Note: the PDK is modified. The flow below ran on ASAP7 with modified .lib files, in which the cells' delays, pin capacitances and power were randomly rescaled. The results are therefore not those of the original ASAP7. The other PDK files (.lef, .gds, wire RC) are unchanged.

**src/rtl/tse_csr_pkg.sv**
```systemverilog
// Shared definitions for the TSE MAC CSR subset: register map, command_config
// layout and the read-back view of command_config.
package tse_csr_pkg;

    localparam logic [7:0] ADDR_REV     = 8'h00;
    localparam logic [7:0] ADDR_SCRATCH = 8'h01;
    localparam logic [7:0] ADDR_CMD_CFG = 8'h02;
    localparam logic [7:0] ADDR_MAC0    = 8'h03;
    localparam logic [7:0] ADDR_MAC1    = 8'h04;
    localparam logic [7:0] ADDR_FRM_LEN = 8'h05;

    localparam int TX_ENA    = 0;
    localparam int RX_ENA    = 1;
    localparam int ETH_SPEED = 3;
    localparam int SW_RESET  = 13;

    typedef struct packed {
        logic [17:0] rsv_hi;     // [31:14] stored, no function
        logic        sw_reset;   // [13]
        logic [8:0]  rsv_mid;    // [12:4] stored, no function
        logic        eth_speed;  // [3]
        logic        rsv_2;      // [2] stored, no function
        logic        rx_ena;     // [1]
        logic        tx_ena;     // [0]
    } cmd_cfg_t;

    // While a soft reset is running the datapath enables are held off,
    // and software must see them as off too.
    function automatic logic [31:0] cmd_cfg_readback(input cmd_cfg_t cfg);
        cmd_cfg_t v;
        v = cfg;
        if (cfg.sw_reset) begin
            v.tx_ena = 1'b0;
            v.rx_ena = 1'b0;
        end
        return 32'(v);
    endfunction

endpackage

```
**src/rtl/avmm_wait_gen.sv**
```systemverilog
// Avalon-MM waitrequest generator: stalls each request for WAIT_STATES cycles,
// then accepts it on the edge where the request is seen with waitrequest low.
module avmm_wait_gen #(
    parameter int WAIT_STATES = 1
) (
    input  logic clk_i,
    input  logic rst_n_i,
    input  logic req_i,
    output logic accept_o,
    output logic waitrequest_o
);

    localparam int CW = (WAIT_STATES > 0) ? $clog2(WAIT_STATES + 1) : 1;
    localparam logic [CW-1:0] CNT_TC = CW'(WAIT_STATES);

    logic [CW-1:0] cnt_q;
    logic [CW-1:0] cnt_d;

    // Waitrequest is low only once the stall count has been served; with
    // WAIT_STATES = 0 the counter never leaves zero so the slave is zero-wait.
    assign waitrequest_o = (cnt_q != CNT_TC);
    assign accept_o      = req_i & ~waitrequest_o;

    // Count stalled cycles; idle, a dropped request or an acceptance restarts.
    always_comb begin
        cnt_d = cnt_q;
        if (!req_i || accept_o) begin
            cnt_d = '0;
        end else begin
            cnt_d = cnt_q + 1'b1;
        end
    end

    // Stall counter register.
    always_ff @(posedge clk_i or negedge rst_n_i) begin
        if (!rst_n_i) begin
            cnt_q <= '0;
        end else begin
            cnt_q <= cnt_d;
        end
    end

endmodule

```
**src/rtl/tse_csr_slave.sv**
```systemverilog
// TSE MAC CSR subset behind an Avalon-MM slave port. Holds command_config,
// MAC address, frame length, scratch and revision, runs the timed SW_RESET
// sequence and drives the MAC datapath enables.
module tse_csr_slave
    import tse_csr_pkg::*;
#(
    parameter int          WAIT_STATES     = 1,
    parameter int          RESET_CYCLES    = 16,
    parameter logic [31:0] REV_VALUE       = 32'h0000_0901,
    parameter int          FRM_LEN_DEFAULT = 1518
) (
    input  logic        clk_i,
    input  logic        rst_n_i,
    input  logic [7:0]  address_i,
    input  logic        write_i,
    input  logic [31:0] writedata_i,
    input  logic        read_i,
    output logic [31:0] readdata_o,
    output logic        readdatavalid_o,
    output logic        waitrequest_o,
    output logic        tx_ena_o,
    output logic        rx_ena_o,
    output logic        eth_speed_o,
    output logic        sw_reset_busy_o,
    output logic [47:0] mac_addr_o,
    output logic [15:0] frm_length_o
);

    localparam logic [15:0] RST_LOAD = 16'(RESET_CYCLES);
    localparam logic [15:0] FRM_RST  = 16'(FRM_LEN_DEFAULT);

    logic        accept;
    logic        wr_acc;
    logic        rd_acc;
    logic        busy;
    logic [31:0] rd_mux;

    cmd_cfg_t    cfg_q,     cfg_d;
    logic [31:0] scratch_q, scratch_d;
    logic [31:0] mac0_q,    mac0_d;
    logic [15:0] mac1_q,    mac1_d;
    logic [15:0] frm_q,     frm_d;
    logic [15:0] rst_cnt_q, rst_cnt_d;
    logic [31:0] rdata_q,   rdata_d;
    logic        rvalid_q,  rvalid_d;

    avmm_wait_gen #(
        .WAIT_STATES (WAIT_STATES)
    ) u_wait_gen (
        .clk_i         (clk_i),
        .rst_n_i       (rst_n_i),
        .req_i         (read_i | write_i),
        .accept_o      (accept),
        .waitrequest_o (waitrequest_o)
    );

    // A simultaneous read+write is treated as a write only.
    assign wr_acc = accept & write_i;
    assign rd_acc = accept & read_i & ~write_i;
    assign busy   = cfg_q.sw_reset;

    // Read data mux over the register map; unmapped words read as zero.
    always_comb begin
        rd_mux = '0;
        case (address_i)
            ADDR_REV:     rd_mux = REV_VALUE;
            ADDR_SCRATCH: rd_mux = scratch_q;
            ADDR_CMD_CFG: rd_mux = cmd_cfg_readback(cfg_q);
            ADDR_MAC0:    rd_mux = mac0_q;
            ADDR_MAC1:    rd_mux = {16'h0000, mac1_q};
            ADDR_FRM_LEN: rd_mux = {16'h0000, frm_q};
            default:      rd_mux = '0;
        endcase
    end

    // Next-state for registers, soft-reset timer and read response.
    always_comb begin
        cfg_d     = cfg_q;
        scratch_d = scratch_q;
        mac0_d    = mac0_q;
        mac1_d    = mac1_q;
        frm_d     = frm_q;
        rst_cnt_d = rst_cnt_q;
        rdata_d   = rdata_q;
        rvalid_d  = rd_acc;

        // Soft reset runs for RESET_CYCLES edges after the triggering write;
        // the terminal edge drops the enables and the busy bit, keeping the rest.
        if (busy) begin
            if (rst_cnt_q <= 16'd1) begin
                rst_cnt_d       = '0;
                cfg_d.tx_ena    = 1'b0;
                cfg_d.rx_ena    = 1'b0;
                cfg_d.sw_reset  = 1'b0;
            end else begin
                rst_cnt_d = rst_cnt_q - 16'd1;
            end
        end

        if (wr_acc) begin
            case (address_i)
                ADDR_SCRATCH: scratch_d = writedata_i;
                ADDR_CMD_CFG: begin
                    // Ignored while a soft reset is in progress, so the
                    // timer cannot be restarted or the enables re-armed.
                    if (!busy) begin
                        cfg_d = cmd_cfg_t'(writedata_i);
                        if (writedata_i[SW_RESET]) begin
                            rst_cnt_d = RST_LOAD;
                        end
                    end
                end
                ADDR_MAC0:    mac0_d = writedata_i;
                ADDR_MAC1:    mac1_d = writedata_i[15:0];
                ADDR_FRM_LEN: frm_d  = writedata_i[15:0];
                default:      ;
            endcase
        end

        if (rd_acc) begin
            rdata_d = rd_mux;
        end
    end

    // Register state; async reset also discards any pending read response.
    always_ff @(posedge clk_i or negedge rst_n_i) begin
        if (!rst_n_i) begin
            cfg_q     <= '0;
            scratch_q <= '0;
            mac0_q    <= '0;
            mac1_q    <= '0;
            frm_q     <= FRM_RST;
            rst_cnt_q <= '0;
            rdata_q   <= '0;
            rvalid_q  <= 1'b0;
        end else begin
            cfg_q     <= cfg_d;
            scratch_q <= scratch_d;
            mac0_q    <= mac0_d;
            mac1_q    <= mac1_d;
            frm_q     <= frm_d;
            rst_cnt_q <= rst_cnt_d;
            rdata_q   <= rdata_d;
            rvalid_q  <= rvalid_d;
        end
    end

    assign readdata_o      = rdata_q;
    assign readdatavalid_o = rvalid_q;
    assign tx_ena_o        = cfg_q.tx_ena & ~busy;
    assign rx_ena_o        = cfg_q.rx_ena & ~busy;
    assign eth_speed_o     = cfg_q.eth_speed;
    assign sw_reset_busy_o = busy;
    assign mac_addr_o      = {mac1_q, mac0_q};
    assign frm_length_o    = frm_q;

endmodule

```
**config.mk**
```make
export PLATFORM = asap7
export DESIGN_NAME = tse_csr_slave
export DESIGN_NICKNAME = d
export VERILOG_FILES = /design/src/rtl/tse_csr_pkg.sv /design/src/rtl/avmm_wait_gen.sv /design/src/rtl/tse_csr_slave.sv
export SDC_FILE = /design/constraint.sdc
export NUM_CORES = 1
export LEC_CHECK = 0
export ABC_CLOCK_PERIOD_IN_PS = 370
export BUFFER_PORTS_ARGS = -buffer_cell BUFx2_ASAP7_75t_R
export CAP_MARGIN = 5
export CORE_MARGIN = 2
export CORE_UTILIZATION = 35
export CORNER = TC
export CTS_CLUSTER_SIZE = 25
export DETAILED_ROUTE_END_ITERATION = 8
export MAX_ROUTING_LAYER = M5
export PLACE_DENSITY = 0.6
export SYNTH_ARGS = -nofsm -noshare
export SYNTH_HDL_FRONTEND = slang
export SYNTH_SLANG_ARGS = --single-unit
export TC_NLDM_LIB_FILES = /design/modified/asap7sc7p5t_AO_RVT_TT_nldm_211120.lib /design/modified/asap7sc7p5t_INVBUF_RVT_TT_nldm_220122.lib /design/modified/asap7sc7p5t_OA_RVT_TT_nldm_211120.lib /design/modified/asap7sc7p5t_SIMPLE_RVT_TT_nldm_211120.lib /design/modified/asap7sc7p5t_SEQ_RVT_TT_nldm_220123.lib
```
**constraint.sdc**
```tcl
# times in ps, capacitances in fF
create_clock -name clk_i -period 370 [get_ports clk_i]
set_input_delay 18.5 -clock clk_i [delete_from_list [all_inputs] [get_ports clk_i]]
set_output_delay 18.5 -clock clk_i [all_outputs]
set_load 1 [all_outputs]
```
**asap7_excerpts/config.mk**
```make
# Excerpt of asap7/config.mk
# The design's config.mk overrides what is set with ?=.
export DONT_USE_CELLS          = *x1p*_ASAP7* *xp*_ASAP7*
export DONT_USE_CELLS          += SDF* ICG*
export MIN_ROUTING_LAYER       ?= M2
export MIN_CLK_ROUTING_LAYER   ?= M4
export MAX_ROUTING_LAYER       ?= M7
```
**asap7_excerpts/tech.lef**
```lef
# Excerpt of asap7/lef/asap7_tech_1x_201209.lef
LAYER M2
  TYPE ROUTING ;
  DIRECTION HORIZONTAL ;
  WIDTH 0.018 ;
  PITCH 0.045 0.036 ;
END M2
LAYER M3
  TYPE ROUTING ;
  DIRECTION VERTICAL ;
  PITCH 0.036 ;
  WIDTH 0.018 ;
END M3
LAYER M4
  TYPE ROUTING ;
  DIRECTION HORIZONTAL ;
  PITCH 0.048 ;
  WIDTH 0.024 ;
END M4
LAYER M5
  TYPE ROUTING ;
  DIRECTION VERTICAL ;
  PITCH 0.048 ;
  WIDTH 0.024 ;
END M5
LAYER M6
  TYPE ROUTING ;
  DIRECTION HORIZONTAL ;
  PITCH 0.064 ;
  WIDTH 0.032 ;
END M6
LAYER M7
  TYPE ROUTING ;
  DIRECTION VERTICAL ;
  PITCH 0.064 ;
  WIDTH 0.032 ;
  TYPE ROUTING ;
  DIRECTION VERTICAL ;
END M7
# Excerpt of asap7/lef/asap7sc7p5t_28_R_1x_220121a.lef
SITE asap7sc7p5t
  CLASS CORE ;
  SIZE 0.054 BY 0.270 ;
END asap7sc7p5t
```
**asap7_excerpts/setRC.tcl**
```tcl
# Excerpt of asap7/setRC.tcl
# kohm/um and fF/um, for estimates until the routed wires are extracted.
set_layer_rc -layer M2 -resistance 4.62311E-02 -capacitance 1.84542E-01
set_layer_rc -layer M3 -resistance 3.63251E-02 -capacitance 1.53955E-01
set_layer_rc -layer M4 -resistance 2.03083E-02 -capacitance 1.89434E-01
set_layer_rc -layer M5 -resistance 1.93005E-02 -capacitance 1.71593E-01
set_layer_rc -layer M6 -resistance 1.18619E-02 -capacitance 1.76146E-01
set_layer_rc -layer M7 -resistance 1.25311E-02 -capacitance 1.47030E-01
set_wire_rc -signal -resistance 3.23151E-02 -capacitance 1.73323E-01
set_wire_rc -clock -resistance 5.13971E-02 -capacitance 1.44549E-01
```
**asap7_excerpts/modified/cells.lib**
```liberty
/* modified .lib: these are not the original PDK's values */
/* Excerpt of the modified library that the flow read. It holds, for a selection of cell families,
   the type with the most total area after synthesis of the first run. Some cells of the worst setup
   path after layout of the first run are included. Delay tables are given for some arcs of that
   path, cut to the rows and columns near its slews and loads. Where several tables fit an arc's
   edges, the slowest sets its delay; tables that set no delay on this path are left out. Further
   tables are examples, with their first few index points only. All files have the units and
   conditions of the first. Other cells, attributes and tables are omitted. */
/* /design/modified/asap7sc7p5t_AO_RVT_TT_nldm_211120.lib (modified) */
library (asap7sc7p5t_AO_RVT_TT_nldm_211120) {
  delay_model : table_lookup;
  capacitive_load_unit (1,ff);
  leakage_power_unit : "1pW";
  time_unit : "1ps";
  voltage_unit : "1V";
  input_threshold_pct_fall : 50;
  input_threshold_pct_rise : 50;
  nom_voltage : 0.7;
  output_threshold_pct_fall : 50;
  output_threshold_pct_rise : 50;
  slew_lower_threshold_pct_fall : 10;
  slew_lower_threshold_pct_rise : 10;
  slew_upper_threshold_pct_fall : 90;
  slew_upper_threshold_pct_rise : 90;
  lu_table_template (delay_template_7x7_x1) {
    variable_1 : input_net_transition;
    variable_2 : total_output_net_capacitance;
  }
  power_lut_template (power_template_7x7_x1) {
    variable_1 : input_transition_time;
    variable_2 : total_output_net_capacitance;
  }
  cell (AO21x1_ASAP7_75t_R) {
    area : 0.08748;
    leakage_power () {
      value : 115.266;
    }
    pin (Y) {
      direction : output;
      function : "(A1 * A2) + (B)";
      max_capacitance : 46.08;
      timing () {
        related_pin : "A1";
        timing_sense : positive_unate;
        timing_type : combinational;
        cell_rise (delay_template_7x7_x1) {
          index_1 ("5, 10, 20");
          index_2 ("0.72, 1.44, 2.88");
          values ( \
            "12.6214, 15.0986, 19.6001", \
            "13.46, 15.9361, 20.4334", \
            "15.0005, 17.4792, 21.9856" \
          );
        }
      }
      internal_power () {
        related_pin : "B";
        when : "(!A1 * !A2)";
        rise_power (power_template_7x7_x1) {
          index_1 ("5, 10, 20");
          index_2 ("0.72, 1.44, 2.88");
          values ( \
            "0.136447, 0.14192, 0.146401", \
            "0.130831, 0.135995, 0.14064", \
            "0.125329, 0.129681, 0.135543" \
          );
        }
      }
    }
    pin (A1) {
      direction : input;
      capacitance : 0.67835;
      rise_capacitance : 0.67835;
      fall_capacitance : 0.667924;
    }
    pin (A2) {
      direction : input;
      capacitance : 0.695424;
      rise_capacitance : 0.695424;
      fall_capacitance : 0.694924;
    }
    pin (B) {
      direction : input;
      capacitance : 0.696299;
      rise_capacitance : 0.688702;
      fall_capacitance : 0.696299;
    }
  }
}
/* /design/modified/asap7sc7p5t_INVBUF_RVT_TT_nldm_220122.lib (modified) */
library (asap7sc7p5t_INVBUF_RVT_TT_nldm_211120) {
  lu_table_template (delay_template_7x7_x1) {
    variable_1 : input_net_transition;
    variable_2 : total_output_net_capacitance;
  }
  cell (BUFx2_ASAP7_75t_R) {
    area : 0.0729;
    leakage_power () {
      value : 90.0412;
    }
    pin (Y) {
      direction : output;
      function : "A";
      max_capacitance : 92.16;
      timing () {
        related_pin : "A";
        timing_sense : positive_unate;
        timing_type : combinational;
        cell_rise (delay_template_7x7_x1) {
          index_1 ("5, 10, 20");
          index_2 ("1.44, 2.88, 5.76");
          values ( \
            "16.1108, 19.265, 24.949", \
            "17.8019, 20.8899, 26.678", \
            "20.8752, 23.9841, 29.643" \
          );
        }
      }
    }
    pin (A) {
      direction : input;
      capacitance : 0.560993;
      rise_capacitance : 0.560993;
      fall_capacitance : 0.560941;
    }
  }
  cell (INVx1_ASAP7_75t_R) {
    area : 0.04374;
    leakage_power () {
      value : 37.3459;
    }
    pin (Y) {
      direction : output;
      function : "!A";
      max_capacitance : 46.08;
      timing () {
        related_pin : "A";
        timing_sense : negative_unate;
        timing_type : combinational;
        cell_fall (delay_template_7x7_x1) {
          index_1 ("20, 40, 80, 160");
          index_2 ("5.76, 11.52");
          values ( \
            "22.7115, 38.0472", \
            "28.7402, 43.9971", \
            "38.6568, 55.7897", \
            "52.2572, 75.5459" \
          );
        }
      }
    }
    pin (A) {
      direction : input;
      capacitance : 0.564134;
      rise_capacitance : 0.564134;
      fall_capacitance : 0.563879;
    }
  }
}
/* /design/modified/asap7sc7p5t_OA_RVT_TT_nldm_211120.lib (modified) */
library (asap7sc7p5t_OA_RVT_TT_nldm_211120) {
  lu_table_template (delay_template_7x7_x1) {
    variable_1 : input_net_transition;
    variable_2 : total_output_net_capacitance;
  }
  power_lut_template (power_template_7x7_x1) {
    variable_1 : input_transition_time;
    variable_2 : total_output_net_capacitance;
  }
  cell (OA21x2_ASAP7_75t_R) {
    area : 0.10206;
    leakage_power () {
      value : 181.378;
    }
    pin (Y) {
      direction : output;
      function : "(A1 * B) + (A2 * B)";
      max_capacitance : 92.16;
      timing () {
        related_pin : "B";
        timing_sense : positive_unate;
        timing_type : combinational;
        when : "(A1 * !A2)";
        cell_rise (delay_template_7x7_x1) {
          index_1 ("20, 40");
          index_2 ("1.44, 2.88");
          values ( \
            "16.9057, 19.3647", \
            "19.6278, 22.1166" \
          );
        }
      }
      internal_power () {
        related_pin : "B";
        when : "(!A1 * A2)";
        rise_power (power_template_7x7_x1) {
          index_1 ("5, 10, 20");
          index_2 ("1.44, 2.88");
          values ( \
            "0.137306, 0.143941", \
            "0.134378, 0.140814", \
            "0.13107, 0.13405" \
          );
        }
      }
    }
    pin (A1) {
      direction : input;
      capacitance : 0.732183;
      rise_capacitance : 0.722231;
      fall_capacitance : 0.732183;
    }
    pin (A2) {
      direction : input;
      capacitance : 0.772056;
      rise_capacitance : 0.77078;
      fall_capacitance : 0.772056;
    }
    pin (B) {
      direction : input;
      capacitance : 0.755903;
      rise_capacitance : 0.755903;
      fall_capacitance : 0.745947;
    }
  }
}
/* /design/modified/asap7sc7p5t_SIMPLE_RVT_TT_nldm_211120.lib (modified) */
library (asap7sc7p5t_SIMPLE_RVT_TT_nldm_211120) {
  lu_table_template (delay_template_7x7_x1) {
    variable_1 : input_net_transition;
    variable_2 : total_output_net_capacitance;
  }
  cell (AND2x2_ASAP7_75t_R) {
    area : 0.08748;
    leakage_power () {
      value : 94.3652;
    }
    pin (Y) {
      direction : output;
      function : "(A * B)";
      max_capacitance : 92.16;
      timing () {
        related_pin : "A";
        timing_sense : positive_unate;
        timing_type : combinational;
        cell_rise (delay_template_7x7_x1) {
          index_1 ("5, 10");
          index_2 ("1.44, 2.88, 5.76");
          values ( \
            "16.8746, 19.9862, 25.3924", \
            "17.9264, 21.0287, 26.4557" \
          );
        }
      }
    }
    pin (A) {
      direction : input;
      capacitance : 0.642824;
      rise_capacitance : 0.642824;
      fall_capacitance : 0.625237;
    }
    pin (B) {
      direction : input;
      capacitance : 0.700008;
      rise_capacitance : 0.699613;
      fall_capacitance : 0.700008;
    }
  }
  cell (NAND2x1_ASAP7_75t_R) {
    area : 0.08748;
    leakage_power () {
      value : 75.7255;
    }
    pin (Y) {
      direction : output;
      function : "(!A) + (!B)";
      max_capacitance : 46.08;
      timing () {
        related_pin : "B";
        timing_sense : negative_unate;
        timing_type : combinational;
        cell_rise (delay_template_7x7_x1) {
          index_1 ("20, 40, 80, 160");
          index_2 ("0.72, 1.44");
          values ( \
            "10.5136, 13.2561", \
            "14.043, 17.7847", \
            "19.0806, 24.2502", \
            "26.462, 33.4102" \
          );
        }
      }
    }
    pin (A) {
      direction : input;
      capacitance : 1.25753;
      rise_capacitance : 1.25753;
      fall_capacitance : 1.21154;
    }
    pin (B) {
      direction : input;
      capacitance : 1.25772;
      rise_capacitance : 1.25583;
      fall_capacitance : 1.25772;
    }
  }
  cell (NOR2x1_ASAP7_75t_R) {
    area : 0.08748;
    leakage_power () {
      value : 82.0628;
    }
    pin (Y) {
      direction : output;
      function : "(!A * !B)";
      max_capacitance : 46.08;
      timing () {
        related_pin : "A";
        timing_sense : negative_unate;
        timing_type : combinational;
        cell_rise (delay_template_7x7_x1) {
          index_1 ("5, 10");
          index_2 ("0.72, 1.44");
          values ( \
            "7.69181, 10.017", \
            "8.93795, 11.2815" \
          );
        }
      }
    }
    pin (A) {
      direction : input;
      capacitance : 1.33181;
      rise_capacitance : 1.28178;
      fall_capacitance : 1.33181;
    }
    pin (B) {
      direction : input;
      capacitance : 1.35285;
      rise_capacitance : 1.35285;
      fall_capacitance : 1.34956;
    }
  }
  cell (OR3x1_ASAP7_75t_R) {
    area : 0.08748;
    leakage_power () {
      value : 96.8108;
    }
    pin (Y) {
      direction : output;
      function : "(A) + (B) + (C)";
      max_capacitance : 46.08;
    }
    pin (A) {
      direction : input;
      capacitance : 0.780792;
      rise_capacitance : 0.780792;
      fall_capacitance : 0.778024;
    }
    pin (B) {
      direction : input;
      capacitance : 0.730042;
      rise_capacitance : 0.715101;
      fall_capacitance : 0.730042;
    }
    pin (C) {
      direction : input;
      capacitance : 0.730419;
      rise_capacitance : 0.714084;
      fall_capacitance : 0.730419;
    }
  }
  cell (OR5x1_ASAP7_75t_R) {
    area : 0.11664;
    pin (Y) {
      direction : output;
      function : "(A) + (B) + (C) + (D) + (E)";
      max_capacitance : 46.08;
      timing () {
        related_pin : "D";
        timing_sense : positive_unate;
        timing_type : combinational;
        cell_fall (delay_template_7x7_x1) {
          index_1 ("20, 40, 80, 160");
          index_2 ("1.44, 2.88, 5.76");
          values ( \
            "45.5642, 51.8968, 62.2133", \
            "48.6635, 54.9776, 65.2953", \
            "53.5147, 59.9752, 70.4081", \
            "60.4569, 67.1324, 77.8375" \
          );
        }
      }
    }
    pin (A) {
      direction : input;
      capacitance : 0.681993;
      rise_capacitance : 0.681993;
      fall_capacitance : 0.680192;
    }
    pin (B) {
      direction : input;
      capacitance : 0.61996;
      rise_capacitance : 0.604766;
      fall_capacitance : 0.61996;
    }
    pin (C) {
      direction : input;
      capacitance : 0.617768;
      rise_capacitance : 0.602138;
      fall_capacitance : 0.617768;
    }
    pin (D) {
      direction : input;
      capacitance : 0.6186;
      rise_capacitance : 0.603294;
      fall_capacitance : 0.6186;
    }
    pin (E) {
      direction : input;
      capacitance : 0.667846;
      rise_capacitance : 0.651432;
      fall_capacitance : 0.667846;
    }
  }
  cell (TIEHIx1_ASAP7_75t_R) {
    area : 0.04374;
    leakage_power () {
      value : 0.780381;
    }
    pin (H) {
      direction : output;
      function : "1";
    }
  }
}
/* /design/modified/asap7sc7p5t_SEQ_RVT_TT_nldm_220123.lib (modified) */
library (asap7sc7p5t_SEQ_RVT_TT_nldm_220123) {
  lu_table_template (delay_template_7x7) {
    variable_1 : input_net_transition;
    variable_2 : total_output_net_capacitance;
  }
  power_lut_template (passive_power_template_7x1) {
    variable_1 : input_transition_time;
  }
  cell (DFFASRHQNx1_ASAP7_75t_R) {
    area : 0.37908;
    leakage_power () {
      value : 158.705;
    }
    pin (QN) {
      direction : output;
      function : "IQN";
      max_capacitance : 46.08;
      timing () {
        related_pin : "CLK";
        timing_sense : non_unate;
        timing_type : rising_edge;
        cell_rise (delay_template_7x7) {
          index_1 ("10, 20, 40");
          index_2 ("2.88, 5.76, 11.52");
          values ( \
            "48.0459, 58.2036, 75.6842", \
            "50.4676, 60.6218, 78.1171", \
            "54.481, 64.6381, 82.116" \
          );
        }
      }
    }
    pin (CLK) {
      direction : input;
      capacitance : 0.421238;
      rise_capacitance : 0.421238;
      fall_capacitance : 0.419597;
      internal_power () {
        when : "(!D * !RESETN * !SETN * !QN)";
        rise_power (passive_power_template_7x1) {
          index_1 ("5, 10");
          values ( \
            "0.285705, 0.282596" \
          );
        }
      }
    }
    pin (D) {
      direction : input;
      capacitance : 0.511128;
      rise_capacitance : 0.511128;
      fall_capacitance : 0.508467;
    }
    pin (RESETN) {
      direction : input;
      capacitance : 0.673209;
      rise_capacitance : 0.673209;
      fall_capacitance : 0.670965;
    }
    pin (SETN) {
      direction : input;
      capacitance : 0.9823;
      rise_capacitance : 0.980288;
      fall_capacitance : 0.9823;
    }
    ff (IQN,IQNN) {
      clear : "!SETN";
      clocked_on : "CLK";
      next_state : "!D";
      preset : "!RESETN";
    }
  }
}
```
Results with the modified .lib:
Use of the excerpt's cells after synthesis of the first run
cells by type
  cell type                      number  total area (um^2)
  DFFASRHQNx1                    178     67.476
  OA21x2                         111     11.329
  AO21x1                         97      8.486
  NAND2x1                        87      7.611
  INVx1                          115     5.030
  NOR2x1                         53      4.636
  AND2x2                         32      2.799
  BUFx2                          31      2.260
  OR3x1                          23      2.012
  OR5x1                          4       0.467
  TIEHIx1                        1       0.044
  types not in the excerpt (20)  150     18.969
  all cells                      882     131.118

Slew, load and delay along the final worst setup path of the first run
Loads are pin plus wire capacitance. Wire resistance can move a delay away from a plain table lookup.

launch
  kind = register to register
  clock arrival at the launching flip-flop = 84.7 ps

arcs
  cell type    arc      edges       wire delay to the input (ps)  input transition (ps)  fanout  load capacitance (fF)  cell delay (ps)
  DFFASRHQNx1  CLK->QN  rise->rise  0.0                           18.3                   6       7.19                   64.3
  INVx1        A->Y     rise->fall  0.5                           55.8                   7       9.33                   41.7
  OR5x1        D->Y     fall->fall  0.3                           62.2                   4       4.67                   64.0
  OR2x2        B->Y     fall->fall  0.3                           40.3                   8       10.94                  43.8
  BUFx6f       A->Y     fall->fall  2.2                           40.8                   32      38.75                  37.1
  NAND2x1      B->Y     fall->rise  18.5                          75.7                   1       0.89                   19.7
  OA21x2       B->Y     rise->rise  0.1                           20.9                   1       0.64                   15.7
  BUFx2        A->Y     rise->rise  0.1                           7.3                    1       0.59                   15.0

at the end point
  data arrival time = 407.9 ps
  data required time = 437.9 ps
  slack = 30.1 ps

Results with the modified .lib:
==> results.tsv, run 1 <==
stage	metric	value	unit
run_status	status	complete, no violations	
power	vdd_drop_max	3850	uV
clock_network	cts_tree	built	
clock_network	clk_pin_slew	18	ps
global_route	gr-total-overflow	0	
layout	layout-drive-gt1-share	38.8	%
drt	remaining_drc_errors	0	
sta	slew_violations	0	
power	leakage	0.111	uW
clock_network	cts_max_path_buffers	2	
global_route	use_m2	18.2	%
global_route	grt_pass1_wl	5160	um
layout	area_delta_synth_final	28.2	%
logic_synthesis	syn_area_per_cell	0.149	um^2
drt	via_per_inst	6.64	
sta	holdWs	5.20	ps
floorplanning	rows	71	
logic_synthesis	ys_ff_latch	178	
logic_synthesis	synth_largest_area_cell	DFFASRHQNx1	
worst_setup_path	crit_type	flip-flop to flip-flop	
sta	final.setup_skew	7.30	ps
drt	drt_pass1_iterations	4	
worst_setup_path	cp_max_fo	32	
run	max_cap_viol_count	0	
logic_synthesis	ys_types	31	
worst_setup_path	crit_arrival	408	ps
global_route	grt.m4_usage	2.27	%
sta	finalSetupViolCount	0	
layout	fillerInstances	1990	
logic_synthesis	synthTopCellsByArea	DFFASRHQNx1 51%, OA21x2 8.6%, AO21x1 6.5%	
layout	finalNetCount	1379	
placement	routabilityCongestion	0.613	
worst_hold_path	min_path_type	input pin to flip-flop	
clock_network	clk_latency	85	ps
sta	setup-tns-final	0	ps
global_route	top_usage_layer	M2	
logic_synthesis	yosys_warnings	1	
layout	multi_input_area	52.1	um^2
drt	first_iter_violations	264	
drt	final_antenna_net_count	0	
global_route	grt_pass1_vias	9088	
logic_synthesis	synthCells	882	
worst_setup_path	end_kind	flip-flop	
floorplanning	initial_core_util	35.5	%
worst_setup_path	path_cells	INVx1 -> OR5x1 -> OR2x2 -> BUFx6f -> NAND2x1 -> OA21x2 -> BUFx2	
sta	period_share	91.9	%
clock_network	h-tree-depth	4	
sta	grt_setup_unrepaired	no	
placement	dp_slack	53.2	ps
global_route	grt_max_degree	83	
sta	min_period	340	ps
global_route	grtUsageTotal	9.92	%
drt	vias	9897	
logic_synthesis	seq_area_frac_synth	51.5	%
layout	antenna-diode-count	0	
global_route	gr-usage-m3	14.8	%
sta	hold_viol	0	
clock_network	ctsResizeCount	0	
sta	fin_ws	30.1	ps
floorplanning	die_w	23.4	um
worst_setup_path	crit_slowest_cell	DFFASRHQNx1	
worst_setup_path	critical_path.max_stage_delay	64	ps
placement	io_buffers	145	
drt	detail_route.wl_per_cell	2.29	um
clock_network	cts_root_buf	BUFx4	
sta	max_clock_freq	2940	MHz
floorplanning	dieArea	545	um^2
clock_network	cts_buffers	17	
power	finalPower	1490	uW
sta	max_slew.worst_pin.slew	172	ps
drt	drt-total-wl	3420	um
floorplanning	dieHeight	23.4	um
layout	ff_latch_area	67.5	um^2
clock_network	cts.sinks	178	
worst_setup_path	cp.required	438	ps
floorplanning	io_pins	146	
logic_synthesis	yosysTopAreaCellShare	51.5	%
placement	post-dp-hpwl	2330	um
floorplanning	coreArea	370	um^2
worst_setup_path	startpoint_type	flip-flop	
sta	max-slew-margin-rel	46.2	%
power	p_per_area	8850	nW/um^2
logic_synthesis	syn_area	131	um^2
[cell type report]
type | count | share of cell area, %
Tap cell | 142 | 2.46
Multi-Input combinational cell | 529 | 31.0
Sequential cell | 178 | 40.1
Timing Repair Buffer | 316 | 14.5
Inverter | 115 | 2.99
Clock buffer | 21 | 3.05
Clock inverter | 11 | 1.28
Tie cell | 178 | 4.63
[synthesized netlist by cell type]
master       instances
NOR2x1              53
AND5x1               2
AND4x1               4
OR3x2                1
BUFx4f               5
OA21x2             111
BUFx6f               7
OA22x2              13
BUFx12f              7
OR5x1                4
INVx1              115
OR2x2                7
NAND2x1             87
OR3x1               23
AND2x2              32
OR4x1                3
AOI21x1             18
OAI21x1             15
AO21x1              97
AOI22x1              1
DFFASRHQNx1        178
NOR2x2               2
AO221x1             12
OA211x2              9
AO22x1               2
OAI22x1             15
TIEHIx1              1
BUFx2               31
NAND3x1              1
AND3x1              17
BUFx3                9
[cell families after synthesis]
kind of cell,Yosys count,share of synthesized area [%]
buffers and inverters,174,8.78
and+or+nand+nor,236,16.1
other,1,0.0334
AOI/OAI and AO/OA,293,23.6
DFF,178,51.5
[layer usage]
metal | share of wire [%] | wire length (um)
M7 | 0 | 0
M6 | 0 | 0
M5 | 3.6 | 122
M4 | 8.7 | 296
M3 | 48 | 1630
M2 | 40 | 1370
[layout by cell type (no fill, tap or decap), drive strengths merged, types with 18 or more instances in the layout]
master	Yosys	routed
NAND2	87	87
DFFASRHQN	178	178
OA21	111	111
BUF	59	337
NOR2	55	55
INV	115	122
AOI21	18	18
TIEHI	1	178
AND2	32	32
AO21	97	97
OR3	24	24
[critical path: cells and delay by family, from the launching register on]
| kind | cells | cell delay (ps) |
|---|---|---|
| and+or+nand+nor | 3 | 127 |
| buffers and inverters | 3 | 94 |
| DFF | 1 | 64 |
| AOI/OAI and AO/OA | 1 | 16 |
[sequential cells by signal, indices dropped and copies added (netlist names)]
| signal | count |
|---|---|
| mac0_q | 32 |
| readdata_o | 32 |
| scratch_q | 32 |
| cfg_q | 30 |
| frm_length_o | 16 |
| mac1_q | 16 |
| rst_cnt_q | 16 |
| eth_speed_o | 1 |
| readdatavalid_o | 1 |
| sw_reset_busy_o | 1 |
| u_wait_gen.cnt_q | 1 |
[metrics by stage]
| stage | cell area [um^2] | cells | util [%] |
|---|---|---|---|
| global route | 168 | 1490 | 45.5 |
| detailed placement | 150 | 1311 | 40.6 |
| global placement | 150 | 1311 | 40.6 |
| floorplan | 139 | 1059 | - |
| CTS | 168 | 1484 | 45.4 |
| finish | 168 | 1490 | 45.5 |
[power by group]
group,switching [uW],internal (uW)
clock network,238,414
logic,111,124
registers,29.8,571
[timing repair]
action,in CTS,in global routing
hold buffers,141,6
setup buffers,0,0
hold endpoints to repair,167,8
endpoints found under the setup margin,0,0
[path summary, 6_finish.rpt]
kind / start / endpoint / slack (ps) / depth (start not counted)
setup / recovery: sw_reset_busy_o / cfg_q[26] / 30 / 7
hold / removal: writedata_i[19] / mac0_q[19] / 5 / 5
setup reg to reg: sw_reset_busy_o / cfg_q[26] / 30 / 7
hold reg to reg: readdata_o[6] / readdata_o[6] / 41 / 1
max in group asynchronous: rst_n_i / frm_length_o[8] / 246 / 5
min in group asynchronous: rst_n_i / readdata_o[19] / 15 / 5
Note: power is estimated with default switching activity, not from simulation.
==> run 2: changes to the inputs <==
==> constraint.sdc (replaced) <==
# times in ps, capacitances in fF
create_clock -name clk_i -period 370 [get_ports clk_i]
set_input_delay 55.5 -clock clk_i [delete_from_list [all_inputs] [get_ports clk_i]]
set_output_delay 55.5 -clock clk_i [all_outputs]
set_load 1 [all_outputs]
Results with the modified .lib:
==> run 2 against run 1 <==
  * Maximum frequency grew 20%
  * Setup slack better by 57 ps
  * Critical endpoint is now rx_ena_o
  * Register-to-register slack better by 75 ps
  * Combinational power shrank 9.4%
  * Via count down 3.8%
  * Cell area decreased by 5.0%
  * Critical path type is now flip-flop to output pin
  * Largest power group unchanged
  * Sequential share of layout area rose by 2.1 points
==> results.tsv, run 2 (same netlist as run 1, synthesis figures left out) <==
stage	metric	value	unit	change
run_status	status	complete, no violations		unchanged
placement	routabilityCongestion	0.598		was 0.613
sta	max_clock_freq	3530	MHz	was 2940 MHz
clock_network	cts_max_path_buffers	2		unchanged
global_route	grt_max_degree	74		was 83
worst_hold_path	min_path_type	input pin to flip-flop		unchanged
sta	min_period	283	ps	was 340 ps
floorplanning	coreArea	370	um^2	unchanged
sta	holdWs	10.2	ps	was 5.20 ps
worst_setup_path	end_kind	output pin		was flip-flop
sta	hold_viol	0		unchanged
worst_setup_path	cp_max_fo	6		was 32
sta	finalSetupViolCount	0		unchanged
placement	placed_area	150	um^2	about the same
clock_network	cts_tree	built		unchanged
power	switchingPower	355	uW	was 378 uW
clock_network	hold_buffers	35		was 141
sta	grt_setup_unrepaired	no		unchanged
clock_network	h-tree-depth	4		unchanged
worst_setup_path	crit_arrival	228	ps	was 408 ps
drt	via_per_inst	6.89		was 6.64
drt	m4_length	314	um	was 296 um
layout	final_util	43.2	%	was 45.5%
floorplanning	io_pins	146		unchanged
sta	max_slew.worst_pin.slew	172	ps	about the same
drt	vias	9525		was 9897
sta	slew_violations	0		unchanged
drt	detail_route.wl_per_cell	2.41	um	was 2.29 um
global_route	gr-total-overflow	0		unchanged
global_route	grtUsageTotal	9.63	%	was 9.92%
layout	final_cell_mix	181 x BUFx2, 178 x DFFASRHQNx1, 178 x TIEHIx1, 115 x INVx1, 111 x OA21x2		was 291 x BUFx2, 178 x DFFASRHQNx1, 178 x TIEHIx1, 115 x INVx1, 111 x OA21x2
placement	post-dp-hpwl	2380	um	was 2330 um
global_route	grt_pass1_vias	8631		was 9088
layout	mostFrequentLayoutCell	BUFx2		unchanged
worst_setup_path	cp.required	315	ps	was 438 ps
sta	max-slew-margin-rel	46.4	%	was 46.2%
power	internal_power	1110	uW	about the same
run	max_cap_viol_count	0		unchanged
sta	setup-tns-final	0	ps	unchanged
power	switching_share	24.3	%	was 25.4%
placement	io_buffers	145		unchanged
sta	period_share	76.6	%	was 91.9%
power	vdd_drop_max	3960	uV	was 3850 uV
power	finalPower	1460	uW	was 1490 uW
worst_setup_path	crit_type	flip-flop to output pin		was flip-flop to flip-flop
drt	remaining_drc_errors	0		unchanged
drt	top_layer	M5		unchanged
layout	antenna-diode-count	0		unchanged
drt	route.m3.wl	1580	um	was 1630 um
power	pwr-share-comb	14.6	%	was 15.8%
layout	fin_area	160	um^2	was 168 um^2
clock_network	clk_pin_slew	17	ps	was 18 ps
sta	final.setup_skew	5.83	ps	was 7.30 ps
drt	wl_m2	1320	um	was 1370 um
clock_network	ctsResizeCount	0		unchanged
clock_network	cts_setup_buffers	0		unchanged
global_route	grt_pass1_wl	4990	um	was 5160 um
floorplanning	dieArea	545	um^2	unchanged
floorplanning	initial_core_util	35.5	%	unchanged
power	p_per_area	9140	nW/um^2	was 8850 nW/um^2
clock_network	clk_latency	84	ps	was 85 ps
layout	layout-drive-gt1-share	33.5	%	was 38.8%
power	leakage	0.105	uW	was 0.111 uW
floorplanning	die_w	23.4	um	unchanged
drt	final_antenna_net_count	0		unchanged
floorplanning	rows	71		unchanged
clock_network	cts_root_buf	BUFx4		unchanged
layout	area_delta_synth_final	21.8	%	was 28.2%
power	clockPowerShare	44.2	%	was 43.8%
clock_network	cts.sinks	178		unchanged
drt	first_iter_violations	299		was 264
clock_network	cts_buffers	17		unchanged
drt	drt_pass1_iterations	4		unchanged
layout	finalNetCount	1272		was 1379
worst_setup_path	startpoint_type	flip-flop		unchanged
drt	drt-total-wl	3330	um	was 3420 um
power	p_seq_share	41.2	%	was 40.4%
floorplanning	dieHeight	23.4	um	unchanged
==> run 2: critical path: stages (launching register included) <==
cell and delay, ps:
DFFASRHQNx1 65, INVx1 19, BUFx3 27, NOR2x1 13, BUFx2 19
==> run 2: metrics by stage <==
step                instances  setup WS [ps]
floorplan                1059           89.4
global placement         1315           38.2
detailed placement       1315           36.2
CTS                      1382           85.0
global route             1383           74.3
finish                   1383           86.6
==> run 2: power by group through the flow <==
stage	logic [uW]	clock network, uW	registers, uW
finish	213	646	601
global route	228	669	603
CTS	217	652	602
detailed placement	208	0	614
global placement	207	0	614
floorplan	115	0	609
==> run 2: area by class of cell <==
| class | count | area [um^2] |
|---|---|---|
| fill | 1944 | 210 |
| tie | 178 | 7.79 |
| clock buffer | 24 | 5.45 |
| clock inverter | 8 | 1.41 |
| sequential | 178 | 67.5 |
| inverter | 115 | 5.03 |
| timing repair buffer | 209 | 16.3 |
| multi-input combinational | 529 | 52.1 |
| tap | 142 | 4.14 |
==> run 2: routing by layer <==
layer | up-vias | track usage, %
M1 | 3427 | -
M2 | 5430 | 17.3
M3 | 554 | 14.5
M4 | 114 | 2.63
M5 | 0 | 1.79
M6 | 0 | -
M7 | - | -
==> run 2: final timing paths <==
check | startpoint | slack, ps | end | cells after the start
min reg2reg | readdata_o[31] | 41 | readdata_o[31] | 1
min in group asynchronous | rst_n_i | 17 | readdata_o[3] | 3
max reg2reg | sw_reset_busy_o | 106 | cfg_q[12] | 6
max | sw_reset_busy_o | 87 | rx_ena_o | 4
min | writedata_i[30] | 10 | cfg_q[30] | 3
max in group asynchronous | rst_n_i | 237 | frm_length_o[8] | 4
